This design was run with modified .lib files in place of the original ASAP7 PDK's. Gate delays, capacitances and power were changed (see the excerpt below), so these are not the results of the original ASAP7. The PDK's .lef, .gds and wire RC files are unchanged.

`src/rtl/seq_div_pkg.sv`:
```
// ---------------------------------------------------------------------------
// seq_div_pkg
// Shared widths and FSM state type for the sequential 16/8 restoring divider.
// No ports (package).
//   DIVIDEND_W : dividend width (16)
//   DIVISOR_W  : divisor, quotient and remainder width (8)
//   CNT_W      : width of the quotient-bit counter (3, counts 7 down to 0)
//   state_t    : IDLE (accepting), BUSY (iterating), DONE (result held)
// ---------------------------------------------------------------------------
package seq_div_pkg;

    localparam int DIVIDEND_W = 16;
    localparam int DIVISOR_W  = 8;
    localparam int CNT_W      = 3;

    typedef enum logic [1:0] {
        IDLE = 2'd0,
        BUSY = 2'd1,
        DONE = 2'd2
    } state_t;

endpackage

```
`src/rtl/seq_div_step.sv`:
```
// ---------------------------------------------------------------------------
// seq_div_step
// One combinational restoring-division iteration.
//   p_in   in  8  low byte of the partial remainder P
//   bit_in in  1  next dividend bit shifted in
//   d      in  8  divisor D
//   p_out  out 8  low byte of the new partial remainder
//   q_bit  out 1  quotient bit produced by this iteration
// ---------------------------------------------------------------------------
module seq_div_step
    import seq_div_pkg::*;
(
    input  logic [DIVISOR_W-1:0] p_in,
    input  logic                 bit_in,
    input  logic [DIVISOR_W-1:0] d,
    output logic [DIVISOR_W-1:0] p_out,
    output logic                 q_bit
);

    logic [DIVISOR_W:0] trial;

    // Only P[7:0] ever feeds the next trial value, so bit 8 of the new P is
    // never needed: the low byte of T - D is computed directly in 8 bits,
    // while the compare still uses the full 9-bit T.
    always_comb begin
        trial = {p_in, bit_in};
        if (trial >= {1'b0, d}) begin
            p_out = trial[DIVISOR_W-1:0] - d;
            q_bit = 1'b1;
        end else begin
            p_out = trial[DIVISOR_W-1:0];
            q_bit = 1'b0;
        end
    end

endmodule

```
`src/rtl/seq_div_16_8.sv`:
```
// ---------------------------------------------------------------------------
// seq_div_16_8
// Sequential restoring divider: 16-bit dividend / 8-bit divisor -> 8-bit
// quotient and 8-bit remainder, one quotient bit per clock, with valid/ready
// handshakes on input and output. All outputs are registered.
//   clk       in  1   clock, rising edge
//   rst       in  1   synchronous reset, active high
//   in_valid  in  1   dividend/divisor valid
//   in_ready  out 1   block can accept an operation (IDLE)
//   dividend  in  16  unsigned dividend N
//   divisor   in  8   unsigned divisor D
//   out_valid out 1   result valid (DONE)
//   out_ready in  1   downstream accepts the result
//   quotient  out 8   Q
//   remainder out 8   R
//   ovf       out 1   overflow / divide-by-zero flag
// Optional feature macro: SEQ_DIV_OVF_DETECT_EN
//   When defined, D = 0 or N[15:8] >= D is detected at accept; the block
//   spends a single cycle in BUSY and returns Q = 8'hFF, R = N[7:0], ovf = 1.
//   When undefined, ovf is tied to 0 and every operation iterates 8 times.
// ---------------------------------------------------------------------------
module seq_div_16_8
    import seq_div_pkg::*;
(
    input  logic                  clk,
    input  logic                  rst,
    input  logic                  in_valid,
    output logic                  in_ready,
    input  logic [DIVIDEND_W-1:0] dividend,
    input  logic [DIVISOR_W-1:0]  divisor,
    output logic                  out_valid,
    input  logic                  out_ready,
    output logic [DIVISOR_W-1:0]  quotient,
    output logic [DIVISOR_W-1:0]  remainder,
    output logic                  ovf
);

    state_t               state_q, state_d;
    logic [DIVISOR_W-1:0] p_q, p_d;
    logic [DIVISOR_W-1:0] s_q, s_d;
    logic [DIVISOR_W-1:0] d_q, d_d;
    logic [CNT_W-1:0]     cnt_q, cnt_d;
    logic [DIVISOR_W-1:0] q_acc_q, q_acc_d;
    logic [DIVISOR_W-1:0] quotient_q, quotient_d;
    logic [DIVISOR_W-1:0] remainder_q, remainder_d;
    logic                 in_ready_q, in_ready_d;
    logic                 out_valid_q, out_valid_d;

    logic [DIVISOR_W-1:0] step_p;
    logic                 step_q;

`ifdef SEQ_DIV_OVF_DETECT_EN
    logic ovf_pend_q, ovf_pend_d;
    logic ovf_q, ovf_d;
`endif

    seq_div_step u_step (
        .p_in   (p_q),
        .bit_in (s_q[DIVISOR_W-1]),
        .d      (d_q),
        .p_out  (step_p),
        .q_bit  (step_q)
    );

    // Next-state logic. Only P[7:0] is stored because bit 8 of P never
    // reaches the next trial value or the remainder. The handshake outputs
    // are derived from the next state so they come straight out of flops.
    always_comb begin
        state_d     = state_q;
        p_d         = p_q;
        s_d         = s_q;
        d_d         = d_q;
        cnt_d       = cnt_q;
        q_acc_d     = q_acc_q;
        quotient_d  = quotient_q;
        remainder_d = remainder_q;
`ifdef SEQ_DIV_OVF_DETECT_EN
        ovf_pend_d  = ovf_pend_q;
        ovf_d       = ovf_q;
`endif

        case (state_q)
            IDLE: begin
                if (in_valid && in_ready_q) begin
                    d_d     = divisor;
                    p_d     = dividend[DIVIDEND_W-1:DIVISOR_W];
                    s_d     = dividend[DIVISOR_W-1:0];
                    cnt_d   = '1;
                    q_acc_d = '0;
                    state_d = BUSY;
`ifdef SEQ_DIV_OVF_DETECT_EN
                    ovf_pend_d = (divisor == '0) ||
                                 (dividend[DIVIDEND_W-1:DIVISOR_W] >= divisor);
`endif
                end
            end

            BUSY: begin
`ifdef SEQ_DIV_OVF_DETECT_EN
                // Flagged operations leave after one cycle; S still holds
                // N[7:0] because no iteration has shifted it yet.
                if (ovf_pend_q) begin
                    quotient_d  = '1;
                    remainder_d = s_q;
                    ovf_d       = 1'b1;
                    state_d     = DONE;
                end else begin
`endif
                    s_d              = s_q << 1;
                    p_d              = step_p;
                    q_acc_d[cnt_q]   = step_q;
                    if (cnt_q == '0) begin
                        quotient_d  = q_acc_d;
                        remainder_d = step_p;
                        state_d     = DONE;
`ifdef SEQ_DIV_OVF_DETECT_EN
                        ovf_d       = 1'b0;
`endif
                    end else begin
                        cnt_d = cnt_q - 1'b1;
                    end
`ifdef SEQ_DIV_OVF_DETECT_EN
                end
`endif
            end

            DONE: begin
                if (out_ready) begin
                    state_d = IDLE;
                end
            end

            default: begin
                state_d = IDLE;
            end
        endcase

        in_ready_d  = (state_d == IDLE);
        out_valid_d = (state_d == DONE);
    end

    // State and output registers with synchronous reset.
    always_ff @(posedge clk) begin
        if (rst) begin
            state_q     <= IDLE;
            p_q         <= '0;
            s_q         <= '0;
            d_q         <= '0;
            cnt_q       <= '0;
            q_acc_q     <= '0;
            quotient_q  <= '0;
            remainder_q <= '0;
            in_ready_q  <= 1'b0;
            out_valid_q <= 1'b0;
`ifdef SEQ_DIV_OVF_DETECT_EN
            ovf_pend_q  <= 1'b0;
            ovf_q       <= 1'b0;
`endif
        end else begin
            state_q     <= state_d;
            p_q         <= p_d;
            s_q         <= s_d;
            d_q         <= d_d;
            cnt_q       <= cnt_d;
            q_acc_q     <= q_acc_d;
            quotient_q  <= quotient_d;
            remainder_q <= remainder_d;
            in_ready_q  <= in_ready_d;
            out_valid_q <= out_valid_d;
`ifdef SEQ_DIV_OVF_DETECT_EN
            ovf_pend_q  <= ovf_pend_d;
            ovf_q       <= ovf_d;
`endif
        end
    end

    assign in_ready  = in_ready_q;
    assign out_valid = out_valid_q;
    assign quotient  = quotient_q;
    assign remainder = remainder_q;
`ifdef SEQ_DIV_OVF_DETECT_EN
    assign ovf       = ovf_q;
`else
    assign ovf       = 1'b0;
`endif

endmodule

```
`config.mk`:
```
export PLATFORM = asap7
export DESIGN_NAME = seq_div_16_8
export DESIGN_NICKNAME = d
export VERILOG_FILES = /design/src/rtl/seq_div_pkg.sv /design/src/rtl/seq_div_step.sv /design/src/rtl/seq_div_16_8.sv
export SDC_FILE = /design/constraint.sdc
export NUM_CORES = 1
export LEC_CHECK = 0
export ABC_AREA = 1
export ABC_CLOCK_PERIOD_IN_PS = 760
export BC_NLDM_LIB_FILES = /design/modified/asap7sc7p5t_AO_RVT_FF_nldm_211120.lib /design/modified/asap7sc7p5t_INVBUF_RVT_FF_nldm_220122.lib /design/modified/asap7sc7p5t_OA_RVT_FF_nldm_211120.lib /design/modified/asap7sc7p5t_SIMPLE_RVT_FF_nldm_211120.lib /design/modified/asap7sc7p5t_SEQ_RVT_FF_nldm_220123.lib
export BUFFER_PORTS_ARGS = -buffer_cell BUFx2_ASAP7_75t_R
export CAP_MARGIN = 15
export CORE_AREA = 1 1 13.9 14.1
export CORNER = BC
export CTS_BUF_LIST = BUFx8_ASAP7_75t_R
export DETAILED_ROUTE_END_ITERATION = 7
export DIE_AREA = 0 0 14.9 15.1
export PLACE_DENSITY_LB_ADDON = 0.05
export RECOVER_POWER = 25
export SYNTH_ARGS = -nofsm -noshare
export SYNTH_HDL_FRONTEND = slang
export SYNTH_HIERARCHICAL = 1
export SYNTH_MINIMUM_KEEP_SIZE = 0
export SYNTH_SLANG_ARGS = --single-unit
```
`constraint.sdc`:
```
# times in ps, capacitances in fF
create_clock -name clk -period 760 [get_ports clk]
set_input_delay 38 -clock clk [delete_from_list [all_inputs] [get_ports clk]]
set_output_delay 38 -clock clk [all_outputs]
set_load 5 [all_outputs]
```
`asap7_excerpts/config.mk`:
```
# From asap7/config.mk (excerpt)
# The design's config.mk overrides what is set with ?=.
export DONT_USE_CELLS          = *x1p*_ASAP7* *xp*_ASAP7*
export DONT_USE_CELLS          += SDF* ICG*
export MIN_ROUTING_LAYER       ?= M2
export MIN_CLK_ROUTING_LAYER   ?= M4
export MAX_ROUTING_LAYER       ?= M7
```
`asap7_excerpts/tech.lef`:
```
# From asap7/lef/asap7_tech_1x_201209.lef (excerpt)
LAYER M2
  TYPE ROUTING ;
  DIRECTION HORIZONTAL ;
  WIDTH 0.018 ;
  PITCH 0.045 0.036 ;
END M2
LAYER M3
  TYPE ROUTING ;
  DIRECTION VERTICAL ;
  PITCH 0.036 ;
  WIDTH 0.018 ;
END M3
LAYER M4
  TYPE ROUTING ;
  DIRECTION HORIZONTAL ;
  PITCH 0.048 ;
  WIDTH 0.024 ;
END M4
LAYER M5
  TYPE ROUTING ;
  DIRECTION VERTICAL ;
  PITCH 0.048 ;
  WIDTH 0.024 ;
END M5
LAYER M6
  TYPE ROUTING ;
  DIRECTION HORIZONTAL ;
  PITCH 0.064 ;
  WIDTH 0.032 ;
END M6
LAYER M7
  TYPE ROUTING ;
  DIRECTION VERTICAL ;
  PITCH 0.064 ;
  WIDTH 0.032 ;
  TYPE ROUTING ;
  DIRECTION VERTICAL ;
END M7
# From asap7/lef/asap7sc7p5t_28_R_1x_220121a.lef (excerpt)
SITE asap7sc7p5t
  CLASS CORE ;
  SIZE 0.054 BY 0.270 ;
END asap7sc7p5t
```
`asap7_excerpts/setRC.tcl`:
```
# From asap7/setRC.tcl (excerpt)
# kohm/um and fF/um, for estimates until the routed wires are extracted.
set_layer_rc -layer M2 -resistance 4.62311E-02 -capacitance 1.84542E-01
set_layer_rc -layer M3 -resistance 3.63251E-02 -capacitance 1.53955E-01
set_layer_rc -layer M4 -resistance 2.03083E-02 -capacitance 1.89434E-01
set_layer_rc -layer M5 -resistance 1.93005E-02 -capacitance 1.71593E-01
set_layer_rc -layer M6 -resistance 1.18619E-02 -capacitance 1.76146E-01
set_layer_rc -layer M7 -resistance 1.25311E-02 -capacitance 1.47030E-01
set_wire_rc -signal -resistance 3.23151E-02 -capacitance 1.73323E-01
set_wire_rc -clock -resistance 5.13971E-02 -capacitance 1.44549E-01
```
`asap7_excerpts/modified/cells.lib`:
```
/* modified .lib: these are not the original PDK's values */
/* An excerpt, not the whole library; the values are the modified ones that the flow read. Cells:
   for some kinds of gate, the type with the most instances after synthesis of run 1. It also covers
   part of the worst setup path after layout of run 1. Delay tables are given for some arcs of that
   path, cut to the rows and columns near its slews and loads. Further tables are examples, with
   their first few index points only. All files have the units and conditions of the first.
   Everything else is left out. */
/* /design/modified/asap7sc7p5t_AO_RVT_FF_nldm_211120.lib (modified) */
library (asap7sc7p5t_AO_RVT_FF_nldm_211120) {
  delay_model : table_lookup;
  capacitive_load_unit (1,ff);
  leakage_power_unit : "1pW";
  time_unit : "1ps";
  voltage_unit : "1V";
  input_threshold_pct_fall : 50;
  input_threshold_pct_rise : 50;
  nom_voltage : 0.77;
  output_threshold_pct_fall : 50;
  output_threshold_pct_rise : 50;
  slew_lower_threshold_pct_fall : 10;
  slew_lower_threshold_pct_rise : 10;
  slew_upper_threshold_pct_fall : 90;
  slew_upper_threshold_pct_rise : 90;
  lu_table_template (delay_template_7x7_x1) {
    variable_1 : input_net_transition;
    variable_2 : total_output_net_capacitance;
  }
  power_lut_template (power_template_7x7_x1) {
    variable_1 : input_transition_time;
    variable_2 : total_output_net_capacitance;
  }
  cell (AOI21x1_ASAP7_75t_R) {
    area : 0.11664;
    leakage_power () {
      value : 63.0182;
    }
    pin (Y) {
      direction : output;
      function : "(!A1 * !B) + (!A2 * !B)";
      max_capacitance : 23.04;
      timing () {
        related_pin : "A2";
        timing_sense : negative_unate;
        timing_type : combinational;
        cell_fall (delay_template_7x7_x1) {
          index_1 ("40, 80");
          index_2 ("0.36, 0.72, 1.44");
          values ( \
            "9.24749, 10.529, 12.8953", \
            "11.1572, 12.7896, 15.8401" \
          );
        }
      }
      internal_power () {
        related_pin : "B";
        when : "(!A1 * !A2)";
        rise_power (power_template_7x7_x1) {
          index_1 ("5, 10");
          index_2 ("0.36, 0.72");
          values ( \
            "0.399504, 0.405386", \
            "0.392781, 0.396044" \
          );
        }
      }
    }
    pin (A1) {
      direction : input;
      capacitance : 1.32658;
      rise_capacitance : 1.30891;
      fall_capacitance : 1.32658;
    }
    pin (A2) {
      direction : input;
      capacitance : 1.16605;
      rise_capacitance : 1.16506;
      fall_capacitance : 1.16605;
    }
    pin (B) {
      direction : input;
      capacitance : 1.32853;
      rise_capacitance : 1.32853;
      fall_capacitance : 1.32587;
    }
  }
}
/* /design/modified/asap7sc7p5t_INVBUF_RVT_FF_nldm_220122.lib (modified) */
library (asap7sc7p5t_INVBUF_RVT_FF_nldm_211120) {
  lu_table_template (delay_template_7x7_x1) {
    variable_1 : input_net_transition;
    variable_2 : total_output_net_capacitance;
  }
  cell (BUFx2_ASAP7_75t_R) {
    area : 0.0729;
    leakage_power () {
      value : 65.2339;
    }
    pin (Y) {
      direction : output;
      function : "A";
      max_capacitance : 92.16;
      timing () {
        related_pin : "A";
        timing_sense : positive_unate;
        timing_type : combinational;
        cell_rise (delay_template_7x7_x1) {
          index_1 ("5, 10");
          index_2 ("1.44, 2.88, 5.76");
          values ( \
            "14.2446, 16.8118, 21.3641", \
            "15.9563, 18.5169, 23.0719" \
          );
        }
      }
    }
    pin (A) {
      direction : input;
      capacitance : 0.750155;
      rise_capacitance : 0.750155;
      fall_capacitance : 0.749718;
    }
  }
  cell (INVx1_ASAP7_75t_R) {
    area : 0.04374;
    leakage_power () {
      value : 22.179;
    }
    pin (Y) {
      direction : output;
      function : "!A";
      max_capacitance : 46.08;
    }
    pin (A) {
      direction : input;
      capacitance : 0.916179;
      rise_capacitance : 0.916129;
      fall_capacitance : 0.916179;
    }
  }
  cell (INVx2_ASAP7_75t_R) {
    area : 0.05832;
    pin (Y) {
      direction : output;
      function : "!A";
      max_capacitance : 92.16;
      timing () {
        related_pin : "A";
        timing_sense : negative_unate;
        timing_type : combinational;
        cell_rise (delay_template_7x7_x1) {
          index_1 ("40, 80, 160");
          index_2 ("2.88, 5.76, 11.52");
          values ( \
            "21.5296, 30.4705, 43.6945", \
            "29.0364, 40.9437, 58.8348", \
            "39.4553, 55.5643, 79.7534" \
          );
        }
        cell_fall (delay_template_7x7_x1) {
          index_1 ("160, 320");
          index_2 ("11.52, 23.04");
          values ( \
            "65.5553, 99.419", \
            "84.1167, 129.725" \
          );
        }
      }
    }
    pin (A) {
      direction : input;
      capacitance : 1.7694;
      rise_capacitance : 1.76812;
      fall_capacitance : 1.7694;
    }
  }
}
/* /design/modified/asap7sc7p5t_OA_RVT_FF_nldm_211120.lib (modified) */
library (asap7sc7p5t_OA_RVT_FF_nldm_211120) {
  lu_table_template (delay_template_7x7_x1) {
    variable_1 : input_net_transition;
    variable_2 : total_output_net_capacitance;
  }
  cell (OAI21x1_ASAP7_75t_R) {
    area : 0.11664;
    leakage_power () {
      value : 75.0912;
    }
    pin (Y) {
      direction : output;
      function : "(!A1 * !A2) + (!B)";
      max_capacitance : 46.08;
      timing () {
        related_pin : "A1";
        timing_sense : negative_unate;
        timing_type : combinational;
        cell_rise (delay_template_7x7_x1) {
          index_1 ("5, 10, 20");
          index_2 ("0.72, 1.44");
          values ( \
            "9.68261, 12.1159", \
            "11.5945, 13.9896", \
            "14.7852, 17.7476" \
          );
        }
      }
    }
    pin (A1) {
      direction : input;
      capacitance : 1.66054;
      rise_capacitance : 1.66054;
      fall_capacitance : 1.64139;
    }
    pin (A2) {
      direction : input;
      capacitance : 1.44575;
      rise_capacitance : 1.444;
      fall_capacitance : 1.44575;
    }
    pin (B) {
      direction : input;
      capacitance : 1.84771;
      rise_capacitance : 1.84688;
      fall_capacitance : 1.84771;
    }
  }
}
/* /design/modified/asap7sc7p5t_SIMPLE_RVT_FF_nldm_211120.lib (modified) */
library (asap7sc7p5t_SIMPLE_RVT_FF_nldm_250407) {
  lu_table_template (delay_template_7x7) {
    variable_1 : input_net_transition;
    variable_2 : total_output_net_capacitance;
  }
  power_lut_template (power_template_7x7) {
    variable_1 : input_transition_time;
    variable_2 : total_output_net_capacitance;
  }
  cell (AND3x1_ASAP7_75t_R) {
    area : 0.08748;
    cell_leakage_power : 32.2411;
    leakage_power () {
      value : 32.2411;
    }
    pin (Y) {
      direction : output;
      function : "(A * B * C)";
      max_capacitance : 46.08;
      timing () {
        related_pin : "A";
        timing_sense : positive_unate;
        timing_type : combinational;
        cell_rise (delay_template_7x7) {
          index_1 ("5, 10, 20");
          index_2 ("0.72, 1.44");
          values ( \
            "19.4016, 22.5549", \
            "20.9484, 24.0841", \
            "24.0144, 27.1666" \
          );
        }
      }
    }
    pin (A) {
      direction : input;
      capacitance : 0.744787;
      rise_capacitance : 0.743761;
      fall_capacitance : 0.744787;
    }
    pin (B) {
      direction : input;
      capacitance : 0.69819;
      rise_capacitance : 0.69819;
      fall_capacitance : 0.685455;
    }
    pin (C) {
      direction : input;
      capacitance : 0.735775;
      rise_capacitance : 0.735775;
      fall_capacitance : 0.722165;
    }
  }
  cell (FAx1_ASAP7_75t_R) {
    area : 0.20412;
    cell_leakage_power : 75.6236;
    leakage_power () {
      value : 75.6236;
    }
    pin (CON) {
      direction : output;
      function : "(!A * !B) + (!A * !CI) + (!B * !CI)";
      max_capacitance : 46.08;
      timing () {
        related_pin : "A";
        timing_sense : negative_unate;
        timing_type : combinational;
        cell_rise (delay_template_7x7) {
          index_1 ("5, 10, 20");
          index_2 ("0.72, 1.44, 2.88");
          values ( \
            "20.2264, 25.6694, 36.4359", \
            "22.1766, 27.6379, 38.4363", \
            "25.744, 31.2051, 42.0307" \
          );
        }
      }
    }
    pin (SN) {
      direction : output;
      function : "(A * B * !CI) + (A * !B * CI) + (!A * B * CI) + (!A * !B * !CI)";
      max_capacitance : 46.08;
    }
    pin (A) {
      direction : input;
      capacitance : 1.79809;
      rise_capacitance : 1.79809;
      fall_capacitance : 1.79643;
    }
    pin (B) {
      direction : input;
      capacitance : 1.97294;
      rise_capacitance : 1.97006;
      fall_capacitance : 1.97294;
    }
    pin (CI) {
      direction : input;
      capacitance : 1.45314;
      rise_capacitance : 1.45116;
      fall_capacitance : 1.45314;
    }
  }
  cell (NAND2x1_ASAP7_75t_R) {
    area : 0.08748;
    cell_leakage_power : 67.181;
    leakage_power () {
      value : 67.181;
    }
    pin (Y) {
      direction : output;
      function : "(!A) + (!B)";
      max_capacitance : 46.08;
      timing () {
        related_pin : "B";
        timing_sense : negative_unate;
        timing_type : combinational;
        cell_rise (delay_template_7x7) {
          index_1 ("40, 80, 160");
          index_2 ("0.72, 1.44");
          values ( \
            "22.2606, 28.3733", \
            "30.4768, 38.5256", \
            "43.174, 53.5293" \
          );
        }
      }
    }
    pin (A) {
      direction : input;
      capacitance : 1.15451;
      rise_capacitance : 1.15451;
      fall_capacitance : 1.11848;
    }
    pin (B) {
      direction : input;
      capacitance : 1.15619;
      rise_capacitance : 1.15447;
      fall_capacitance : 1.15619;
    }
  }
  cell (NAND2x2_ASAP7_75t_R) {
    area : 0.1458;
    pin (Y) {
      direction : output;
      function : "(!A) + (!B)";
      max_capacitance : 92.16;
      timing () {
        related_pin : "A";
        timing_sense : negative_unate;
        timing_type : combinational;
        cell_rise (delay_template_7x7) {
          index_1 ("80, 160, 320");
          index_2 ("5.76, 11.52, 23.04");
          values ( \
            "56.11, 75.0435, 105.057", \
            "77.4788, 102.247, 141.93", \
            "109.418, 142.273, 194.413" \
          );
        }
      }
    }
    pin (A) {
      direction : input;
      capacitance : 2.24603;
      rise_capacitance : 2.24603;
      fall_capacitance : 2.17872;
    }
    pin (B) {
      direction : input;
      capacitance : 2.37728;
      rise_capacitance : 2.37321;
      fall_capacitance : 2.37728;
    }
  }
  cell (NOR2x1_ASAP7_75t_R) {
    area : 0.08748;
    cell_leakage_power : 23.3952;
    leakage_power () {
      value : 23.3952;
    }
    pin (Y) {
      direction : output;
      function : "(!A * !B)";
      max_capacitance : 46.08;
      internal_power () {
        related_pin : "B";
        rise_power (power_template_7x7) {
          index_1 ("5, 10");
          index_2 ("0.72, 1.44");
          values ( \
            "0.775093, 0.793006", \
            "0.755178, 0.770033" \
          );
        }
      }
    }
    pin (A) {
      direction : input;
      capacitance : 1.1657;
      rise_capacitance : 1.12644;
      fall_capacitance : 1.1657;
    }
    pin (B) {
      direction : input;
      capacitance : 1.18148;
      rise_capacitance : 1.18148;
      fall_capacitance : 1.17939;
    }
  }
  cell (NOR2x2_ASAP7_75t_R) {
    area : 0.1458;
    pin (Y) {
      direction : output;
      function : "(!A * !B)";
      max_capacitance : 92.16;
      timing () {
        related_pin : "B";
        timing_sense : negative_unate;
        timing_type : combinational;
        cell_fall (delay_template_7x7) {
          index_1 ("40, 80, 160");
          index_2 ("23.04, 46.08");
          values ( \
            "60.941, 99.4293", \
            "78.1864, 117.914", \
            "102.304, 152.336" \
          );
        }
      }
    }
    pin (A) {
      direction : input;
      capacitance : 2.25589;
      rise_capacitance : 2.18149;
      fall_capacitance : 2.25589;
    }
    pin (B) {
      direction : input;
      capacitance : 2.38244;
      rise_capacitance : 2.38244;
      fall_capacitance : 2.37793;
    }
  }
  cell (OR2x2_ASAP7_75t_R) {
    area : 0.08748;
    cell_leakage_power : 69.4194;
    leakage_power () {
      value : 69.4194;
    }
    pin (Y) {
      direction : output;
      function : "(A) + (B)";
      max_capacitance : 92.16;
      timing () {
        related_pin : "A";
        timing_sense : positive_unate;
        timing_type : combinational;
        cell_rise (delay_template_7x7) {
          index_1 ("5, 10, 20");
          index_2 ("1.44, 2.88");
          values ( \
            "18.8545, 21.9635", \
            "20.9146, 24.0156", \
            "24.7974, 27.8982" \
          );
        }
      }
    }
    pin (A) {
      direction : input;
      capacitance : 0.671719;
      rise_capacitance : 0.656968;
      fall_capacitance : 0.671719;
    }
    pin (B) {
      direction : input;
      capacitance : 0.669289;
      rise_capacitance : 0.669289;
      fall_capacitance : 0.668621;
    }
  }
  cell (TIELOx1_ASAP7_75t_R) {
    area : 0.04374;
    cell_leakage_power : 0.755773;
    leakage_power () {
      value : 0.755773;
    }
    pin (L) {
      direction : output;
      function : "0";
    }
  }
  cell (XOR2x2_ASAP7_75t_R) {
    area : 0.16038;
    cell_leakage_power : 140.371;
    leakage_power () {
      value : 140.371;
    }
    pin (Y) {
      direction : output;
      function : "(A * !B) + (!A * B)";
      max_capacitance : 92.16;
      timing () {
        related_pin : "A";
        timing_sense : non_unate;
        timing_type : combinational;
        cell_rise (delay_template_7x7) {
          index_1 ("5, 10");
          index_2 ("1.44, 2.88, 5.76");
          values ( \
            "21.3585, 23.7489, 27.8181", \
            "22.7152, 25.1094, 29.1778" \
          );
        }
      }
    }
    pin (A) {
      direction : input;
      capacitance : 0.906202;
      rise_capacitance : 0.836034;
      fall_capacitance : 0.906202;
    }
    pin (B) {
      direction : input;
      capacitance : 0.984383;
      rise_capacitance : 0.984383;
      fall_capacitance : 0.978432;
    }
  }
}
/* /design/modified/asap7sc7p5t_SEQ_RVT_FF_nldm_220123.lib (modified) */
library (asap7sc7p5t_SEQ_RVT_FF_nldm_220123) {
  lu_table_template (delay_template_7x7) {
    variable_1 : input_net_transition;
    variable_2 : total_output_net_capacitance;
  }
  power_lut_template (passive_power_template_7x1) {
    variable_1 : input_transition_time;
  }
  cell (DFFHQNx1_ASAP7_75t_R) {
    area : 0.2916;
    leakage_power () {
      value : 94.9397;
    }
    pin (QN) {
      direction : output;
      function : "IQN";
      max_capacitance : 46.08;
      timing () {
        related_pin : "CLK";
        timing_sense : non_unate;
        timing_type : rising_edge;
        cell_fall (delay_template_7x7) {
          index_1 ("10, 20");
          index_2 ("5.76, 11.52, 23.04, 46.08");
          values ( \
            "59.7471, 76.7244, 108.089, 169.52", \
            "62.8668, 79.879, 111.21, 172.641" \
          );
        }
      }
    }
    pin (CLK) {
      direction : input;
      capacitance : 0.600311;
      rise_capacitance : 0.595066;
      fall_capacitance : 0.600311;
      internal_power () {
        when : "(!D * !QN)";
        fall_power (passive_power_template_7x1) {
          index_1 ("5, 10");
          values ( \
            "1.00731, 0.999183" \
          );
        }
      }
    }
    pin (D) {
      direction : input;
      capacitance : 0.714552;
      rise_capacitance : 0.714552;
      fall_capacitance : 0.712144;
    }
    ff (IQN,IQNN) {
      clocked_on : "CLK";
      next_state : "!D";
    }
  }
}
```
Results with the modified .lib:
* Word-level counts from Yosys, hierarchy flattened *
Index checks and enable logic that the tools add are counted.

operators by class
  add/subtract/negate cells = 2
  magnitude comparators = 3
  equal/unequal tests = 5
  multiplexer cells = 18
  reduce and logical (&&, ||, !) cells = 10

operators with widths
  cell                                                 count
  case mux 8 bit (2 select lines)                      3
  two-way mux 8 bit                                    4
  >= comparator 9 x 8 -> 1 bit                         1
  bitwise mux 8 bit                                    1
  subtractor 8 bit                                     1
  two-way mux 2 bit                                    3
  two-way mux 3 bit                                    2
  case mux 2 bit (3 select lines)                      1
  case mux 3 bit (2 select lines)                      1
  AND reduction 2 bit                                  3
  == test 2 bit, second input constant                 2
  zero test 2 bit                                      2
  < comparator 3 x 4 -> 1 bit, second input constant   1
  inequality test 2 bit, second input constant         2
  demux 1 bit (select 3 bit)                           1
  >= comparator 3 x 1 -> 1 bit, second input constant  1
  zero test 3 bit                                      1
  AND reduction 3 bit                                  1
  subtractor 3 x 1 -> 3 bit, second input constant     1
  == test 2 x 1 -> 1 bit, second input constant        1
  logical AND 1 bit                                    2
  two-way mux 1 bit                                    2
  nonzero test 2 bit                                   1

word-level totals
  flip-flop bits (word level) = 55
  input bits = 28
  output and inout port bits = 19

* Depth between registers and ports, before layout *
Gate-level depths: netlist of run 1.

  depth after elaboration = 6
  gate-level depth with buffers = 12

* Hierarchy *
The synthesis of run 1 kept the hierarchy.

by module, submodules not included
  module        instances  cells each  area an instance (um2)  sequential area each (um2)
  seq_div_16_8  1          317         38.870                  15.455
  seq_div_step  1          89          9.987                   0.000

* Worst setup path after synthesis of run 1 *
No wires, ideal clock.

  kind = register -> register
  start = register d_q[0]
  end = register p_q[4]
  library setup time = 16.0 ps
  arrival time = 285.1 ps
  required time = 744.0 ps
  slack = 458.9 ps
  stages on the path, launching flop included = 13
  period minus slack after synthesis = 301.1 ps
  cells stage by stage = DFFHQNx1 > INVx1 > INVx1 > NOR2x1 > FAx1 > INVx1 > OAI21x1 > XOR2x2 > AOI21x1 > AOI21x1 > AND3x1 > AOI21x1 > AOI21x1

on the way
  cells in the longest elaborated chain, start to end = 3
  elaborated cells on any way between the ends = 4

RTL lines
  item                                                              RTL line                                RTL
  from (decl)                                                       seq_div_16_8.sv:41                      logic [DIVISOR_W-1:0] d_q, d_d;
  from (signal assigned)                                            seq_div_16_8.sv:148                     d_q <= '0;
  from (signal assigned)                                            seq_div_16_8.sv:163                     d_q <= d_d;
  subtractor 8 bit or >= comparator 9 x 8 -> 1 bit (tied branches)  seq_div_step.sv:28, seq_div_step.sv:27
  two-way mux 8 bit (*)                                             seq_div_step.sv:27                      if (trial >= {1'b0, d}) begin
  named net step_p[4]                                               seq_div_16_8.sv:49                      logic [DIVISOR_W-1:0] step_p;
  case mux 8 bit (2 select lines) (*)                               seq_div_16_8.sv:82                      case (state_q)
  to (signal assigned)                                              seq_div_16_8.sv:161                     p_q <= p_d;
  to (decl)                                                         seq_div_16_8.sv:39                      logic [DIVISOR_W-1:0] p_q, p_d;

The timed path passes the listed nets; every way through them passes the cells marked *.
A chain may end at the register's enable or synchronous reset.

* Final worst setup path of run 1 *
  start = register state_q[1]
  end = register quotient_q[0] (netlist: quotient[0])

on the way
  cells in the longest elaborated chain, start to end = 2

RTL lines
  item                           RTL line             RTL
  from (decl)                    seq_div_16_8.sv:38   state_t state_q, state_d;
  from (signal assigned)         seq_div_16_8.sv:160  state_q <= state_d;
  == test 2 x 1 -> 1 bit         seq_div_16_8.sv:82
  AND reduction 2 bit (no line)  --
  to (signal assigned)           seq_div_16_8.sv:166  quotient_q <= quotient_d;
  to (decl)                      seq_div_16_8.sv:44   logic [DIVISOR_W-1:0] quotient_q, quotient_d;

No other way between the ends.

* The excerpt's cells in the synthesized netlist of run 1 *
cells by type
  library cell                   count  area of all instances (um2)
  AOI21x1                        80     9.331
  INVx1                          59     2.581
  DFFHQNx1                       53     15.455
  NOR2x1                         34     2.974
  OAI21x1                        17     1.983
  BUFx2                          15     1.094
  NAND2x1                        13     1.137
  AND3x1                         11     0.962
  INVx2                          9      0.525
  XOR2x2                         8      1.283
  NAND2x2                        4      0.583
  NOR2x2                         3      0.437
  FAx1                           1      0.204
  OR2x2                          1      0.087
  TIELOx1                        1      0.044
  types not in the excerpt (21)  97     10.177
  all cells                      406    48.858

* Slew, load and delay along the final worst setup path of run 1 *
With extracted wires. A load is pins plus wire; the timer also models wire resistance, so a delay can differ from the table's value at that load.

launch
  kind = register -> register
  launch clock arrival = 45.0 ps

arc by arc
  library cell  timing arc  edge in and out  wire delay to the input (ps)  input slew (ps)  fanout  load capacitance (fF)  arc delay (ps)
  DFFHQNx1      CLK to QN   rise to fall     0.0                           17.7             20      20.03                  100.6
  INVx2         A to Y      fall to rise     3.4                           130.0            2       3.29                   37.5
  NOR2x2        B to Y      rise to fall     0.2                           47.5             28      38.11                  85.9
  NAND2x2       A to Y      fall to rise     4.5                           159.7            20      19.18                  127.2
  INVx2         A to Y      rise to fall     3.0                           165.5            13      17.70                  83.3
  NAND2x1       B to Y      fall to rise     0.5                           121.1            1       1.23                   43.5
  AOI21x1       A2 to Y     rise to fall     0.1                           48.3             1       0.75                   11.1

end of the path
  arrival time = 545.9 ps
  required time = 802.3 ps
  slack = 256.4 ps

Results with the modified .lib:
==> results.cfg, run 1 <==
[floorplanning]
num_io_pins = 47
core_um2 = 167
die_w_um = 14.9
die-area_um2 = 225
dieHeight_um = 15.1
start_util = 0.293
fp-row-count = 48

[hold_path]
hold_depth = 3
hold_class = in -> reg
min_from = dividend[8]
min_to = p_q[0]$_SDFFE_PP0P_

[cts]
cts_hold_buf = 0
cts.repair.resized = 0
numCtsBuffers = 5
clock-sinks = 53
path_clk_slew_ps = 18
h-tree-depth = 2
cts_buffer_depth = 2
post-cts-setup-buffers = 0
clock_latency_ps = 46
cts_tree = built
cts_root_buf = BUFx8

[setup_path]
critPathKind = reg -> reg
crit_required_ps = 802
critPathCaptureType = register
path_buf_inv = 2
path_delay_family = simple AND/OR/NAND/NOR gates
rrSetupSlack_ps = 256
worstSetupStartpointType = register
regToRegStartpoint = state_q[1]$_SDFF_PP0_
cpPeakStageDelay_ps = 127
worstPathArrival_ps = 546
crit_fanout = 28
reg2reg_depth = 6
reg2reg_to = quotient[0]$_SDFFE_PP0P_
crit_top_cell = INVx2
path_cells = INVx2, NOR2x2, NAND2x2, INVx2, NAND2x1, AOI21x1
slowest_stage = NAND2x2

[route]
vias = 3269
m4_length_um = 62
wl_per_cell_um = 1.89
via_per_inst = 6.11
drc = 0
routed_wl_mm = 1.01
antenna_left = 0
drt_iter0_drc = 48
drt_pre_antenna_iters = 3
wl_m2_um = 492
wl_m3_um = 426

[power_and_ir_drop]
powerDensity_nw_per_um2 = 8730
p_total_mw = 0.473
cellLeakagePower_nw = 21.6
ir_drop_uv = 1820

[global_route]
grt_pass1_wl_mm = 1.62
grt_pass1_vias = 3165
globalRouteTotalUtil = 0.0574
grt_max_degree = 46
grt-ovfl-total = 0

[cells_and_area]
fillers = 843
final_common_cell = AOI21x1
nNetsFinal = 467
stdcell_count = 535
antenna_cells = 0
finish.utilization = 0.325
drive_gt1_frac = 0.241
area_growth_pct = 10.9
final_area_um2 = 54.2
final_cell_mix = AOI21x1, INVx1, DFFHQNx1, AO21x1, BUFx2

[sta]
finalCritPeriodShare = 0.663
tns_ps = 0
fin_worst_skew_ps = 3.98
hold_violations = 0
worst_slack_ps = 256
hold_slack_ps = 6.85
slew_headroom = 0.435
worst_pin_slew_ps = 181
layout_min_cycle_time_ps = 504
fmax_mhz = 1990
rsz0062_at_grt = false
finalSetupViolations = 0
drv_slew = 0

[logic_synthesis]
avgSynthCellArea_um2 = 0.120
ys_seq_area_frac = 0.316
yosysTopAreaCell = DFFHQNx1
synthDistinctLibCells = 36
synth_area_um2 = 48.9
synthTopCellsByArea = DFFHQNx1, AOI21x1, AO21x1
yosys_warnings = 33
syn_inst = 406
ys_ff_latch = 53
synth_top_area_frac = 0.316
mappedNetlistNets = 435

[place]
place_ws_ps = 244
io_buffers = 45
dp_cells = 527
gp_congestion = 0.527
place_area_um2 = 53.1
place_hpwl_um = 770

[job]
max_cap_viol_count = 0

[status]
outcome = complete, no violations
[power breakdown]
part	total, mW	internal [mW]	switching, mW	leakage (nW)
Clock	0.0829	0.0397	0.0432	0.648
Sequential	0.180	0.169	0.0107	5.45
Combinational	0.211	0.0885	0.122	15.5
Total	0.473	0.297	0.176	21.6
[Yosys cell counts]
master	instances
AND2x2	8
AND2x4	1
AND3x1	11
AND4x1	3
AO211x2	1
AO21x1	52
AO21x2	3
AO22x2	1
AOI211x1	5
AOI21x1	80
AOI22x1	1
BUFx12f	1
BUFx2	15
BUFx3	3
BUFx6f	2
DFFHQNx1	53
FAx1	1
INVx1	59
INVx2	9
INVx3	2
INVx4	2
INVx5	1
INVx8	1
NAND2x1	13
NAND2x2	4
NOR2x1	34
NOR2x2	3
OA211x2	1
OA21x2	2
OAI21x1	17
OR2x2	1
OR3x1	1
TIELOx1	1
XNOR2x1	1
XNOR2x2	5
XOR2x2	8
[sequential cells by signal (all words and copies together), names as in the netlist]
signal and cells:
d_q 8, in_ready 1, quotient 8, state_q 2, q_acc_q 7, p_q 8
s_q 8, remainder 8, cnt_q 3
[area by class of cell]
| class | instances | area, um2 | share of cell area |
|---|---|---|---|
| clock buffers | 5 | 0.875 | 0.0161 |
| clock inverters | 3 | 0.190 | 0.00350 |
| inverters | 74 | 3.67 | 0.0678 |
| multi-input cells | 257 | 27.8 | 0.513 |
| flip-flops and latches | 53 | 15.5 | 0.285 |
| well taps | 96 | 2.80 | 0.0517 |
| tie cells | 1 | 0.0437 | 0.000807 |
| repair buffers | 46 | 3.37 | 0.0622 |
[worst max path at each step]
stage,depth (start not counted),end,start
after floorplan,12,p_q[4]$_SDFFE_PP0P_,d_q[0]$_SDFFE_PP0P_
after global placement,6,quotient[0]$_SDFFE_PP0P_,state_q[1]$_SDFF_PP0_
after detailed placement,6,quotient[0]$_SDFFE_PP0P_,state_q[1]$_SDFF_PP0_
after CTS,6,quotient[0]$_SDFFE_PP0P_,state_q[1]$_SDFF_PP0_
after global routing,6,quotient[0]$_SDFFE_PP0P_,state_q[1]$_SDFF_PP0_
final,6,quotient[0]$_SDFFE_PP0P_,state_q[1]$_SDFF_PP0_
[logic make-up after synthesis]
kind of cell	Yosys count	share of synthesized area
other cells	1	0.000895
buf+inv	95	0.114
simple gates	79	0.152
compound gates	163	0.366
fa+ha+maj	1	0.00418
flops	53	0.316
xor+xnor	14	0.0463
[layer usage]
| metal | vias to the layer above | global-route usage | share of wire |
|---|---|---|---|
| M1 | 1370 | - | - |
| M2 | 1769 | 0.148 | 0.49 |
| M3 | 105 | 0.0958 | 0.42 |
| M4 | 25 | 0.0191 | 0.061 |
| M5 | 0 | 0.0197 | 0.030 |
| M6 | 0 | 0 | 0 |
| M7 | - | 0 | 0 |
[worst register-to-register path: cells and delay by family (launching register included)]
| kind | cells | stage delay, ps |
|---|---|---|
| AOI/OAI and AO/OA | 1 | 11 |
| DFF | 1 | 101 |
| buffers and inverters | 2 | 127 |
| and+or+nand+nor | 3 | 262 |
Power figures use the tool's default switching activity.
==> run 2: changes to the inputs <==
--- a/config.mk
+++ b/config.mk
@@ -6,7 +6,7 @@
 export NUM_CORES = 1
 export LEC_CHECK = 0
 export ABC_AREA = 1
-export ABC_CLOCK_PERIOD_IN_PS = 760
+export ABC_CLOCK_PERIOD_IN_PS = 440
 export BC_NLDM_LIB_FILES = /design/modified/asap7sc7p5t_AO_RVT_FF_nldm_211120.lib /design/modified/asap7sc7p5t_INVBUF_RVT_FF_nldm_220122.lib /design/modified/asap7sc7p5t_OA_RVT_FF_nldm_211120.lib /design/modified/asap7sc7p5t_SIMPLE_RVT_FF_nldm_211120.lib /design/modified/asap7sc7p5t_SEQ_RVT_FF_nldm_220123.lib
 export BUFFER_PORTS_ARGS = -buffer_cell BUFx2_ASAP7_75t_R
 export CAP_MARGIN = 15
==> constraint.sdc (replaced) <==
# times in ps, capacitances in fF
create_clock -name clk -period 440 [get_ports clk]
set_input_delay 22 -clock clk [delete_from_list [all_inputs] [get_ports clk]]
set_output_delay 22 -clock clk [all_outputs]
set_load 5 [all_outputs]
Results with the modified .lib:
==> run 2 against run 1 <==
  * Non-clock buffer count up 20
  * Core utilization up 0.93 points
  * Sequential share of layout area down 0.79 points
  * Combinational power up 74%
  * Flip-flop and latch count unchanged
  * Die area unchanged
  * Worst hold slack worse by 4.1 ps
  * Wire length down 0.79%
  * Sequential power up 72%
  * Worst setup slack worse by 140 ps
  * Critical endpoint is now quotient[6]$_SDFFE_PP0P_
==> results.cfg, run 2 (synthesis gave the netlist of run 1 again) <==
[status]
outcome = complete, no violations

[cts]
numCtsBuffers = 5
clock-sinks = 53
path_clk_slew_ps = 19
h-tree-depth = 2
cts_root_buf = BUFx8
cts_buffer_depth = 2
cts.repair.resized = 0
cts_tree = built
clock_latency_ps = 46
post-cts-setup-buffers = 0

[power_and_ir_drop]
pwr-share-seq = 0.375
ir_drop_uv = 2930
power.switching_mw = 0.307
clock_power_share = 0.180
powerDensity_nw_per_um2 = 14800
intPower_mw = 0.518
pwr-share-comb = 0.445
cellLeakagePower_nw = 22.4
switching_share = 0.372

[setup_path]
crit_required_ps = 473
reg2reg_depth = 10
critPathKind = reg -> reg
worstPathArrival_ps = 360
worstSetupStartpointType = register
crit_fanout = 10
critPathCaptureType = register

[cells_and_area]
seq_area_um2 = 15.5
final_common_cell = AOI21x1
nNetsFinal = 487
stdcell_count = 555
area_growth_pct = 14.1
fillers = 873
final_cell_mix = AOI21x1, BUFx2, INVx1, DFFHQNx1, AO21x1
finish.utilization = 0.335
antenna_cells = 0
multiInputGateArea_um2 = 27.8
drive_gt1_frac = 0.277

[sta]
rsz0062_at_grt = false
finalCritPeriodShare = 0.743
finalSetupViolations = 0
fmax_mhz = 3060
tns_ps = 0
layout_min_cycle_time_ps = 327
hold_violations = 0
slew_headroom = 0.468
fin_worst_skew_ps = 2.88
worst_pin_slew_ps = 170
drv_slew = 0

[route]
antenna_left = 0
wl_per_cell_um = 1.81
drt_iter0_drc = 44
via_per_inst = 5.81
vias = 3227
drc = 0
drt_pre_antenna_iters = 3
routed_wl_mm = 1.00

[place]
dp_cells = 530
gp_congestion = 0.516
place_hpwl_um = 767
io_buffers = 45

[global_route]
grt_max_degree = 45
globalRouteTotalUtil = 0.0574
grt-ovfl-total = 0
grt_pass1_wl_mm = 1.64
grt_pass1_vias = 3188

[floorplanning]
start_util = 0.293
dieHeight_um = 15.1
fp-row-count = 48
core_um2 = 167
die_w_um = 14.9
num_io_pins = 47
die-area_um2 = 225

[hold_path]
hold_class = in -> reg
hold_depth = 4

[job]
max_cap_viol_count = 0
run 2: cell types whose count changed in the layout (fill, tap and decap cells not counted):
cell and delta:
BUFx2 +17, BUFx3 +3, INVx3 -2, INVx4 +2, INVx1 -1, INVx2 +1
run 2: path summary, 6_finish.rpt:
path                                                 end                start  slack, ps
worst max-delay path            quotient[6]$_SDFFE_PP0P_  p_q[4]$_SDFFE_PP0P_        113
worst max register to register  quotient[6]$_SDFFE_PP0P_  p_q[4]$_SDFFE_PP0P_        113
worst min register to register       d_q[0]$_SDFFE_PP0P_  d_q[0]$_SDFFE_PP0P_         43
worst min-delay path                 s_q[4]$_SDFFE_PP0P_          dividend[4]          3
run 2: power by group through the flow:
stage                     logic, mW  registers, mW  clock network (mW)
after global routing          0.386          0.310               0.156
after floorplan               0.346          0.313                   0
after CTS                     0.372          0.309               0.152
after detailed placement      0.368          0.319                   0
final                         0.367          0.309               0.148
after global placement        0.367          0.319                   0
run 2: cell type report:
class,instances,area share
Tap cell,96,0.0502
Sequential cell,53,0.277
Clock buffer,5,0.0157
Tie cell,1,0.000785
Inverter,74,0.0659
Timing Repair Buffer,66,0.0874
Clock inverter,3,0.00419
Multi-Input combinational cell,257,0.498
run 2: metal layers:
layer	track usage	up-vias	wire (um)
M2	0.148	1697	508
M3	0.0979	98	416
M5	0.0132	0	20
M4	0.0220	22	57
M7	0	-	0
M6	0	0	0
M1	-	1410	-
run 2: per-stage QoR:
step           hold slack, ps  worst slack [ps]  area, um2  total power [mW]
2_1_floorplan            26.0               139       48.9             0.659
3_3_place_gp             40.8               110       53.4             0.686
3_5_place_dp             40.9               109       53.4             0.687
4_1_cts                  2.12               114       55.7             0.833
5_1_grt                  2.39              98.6       55.7             0.853
6_report                 2.71               113       55.7             0.825
run 2: critical path, cell delays in order (launching register included):
cell	delay, ps
DFFHQNx1	48
INVx1	34
XNOR2x1	29
INVx4	17
NOR2x2	19
AND2x4	24
AO21x2	42
INVx1	39
AOI21x1	22
NOR2x1	17
NOR2x1	17
run 2: repair_timing:
item                                   CTS  global route
setup endpoints to repair                0             0
hold buffers                            17             0
endpoints found under the hold margin   17             0
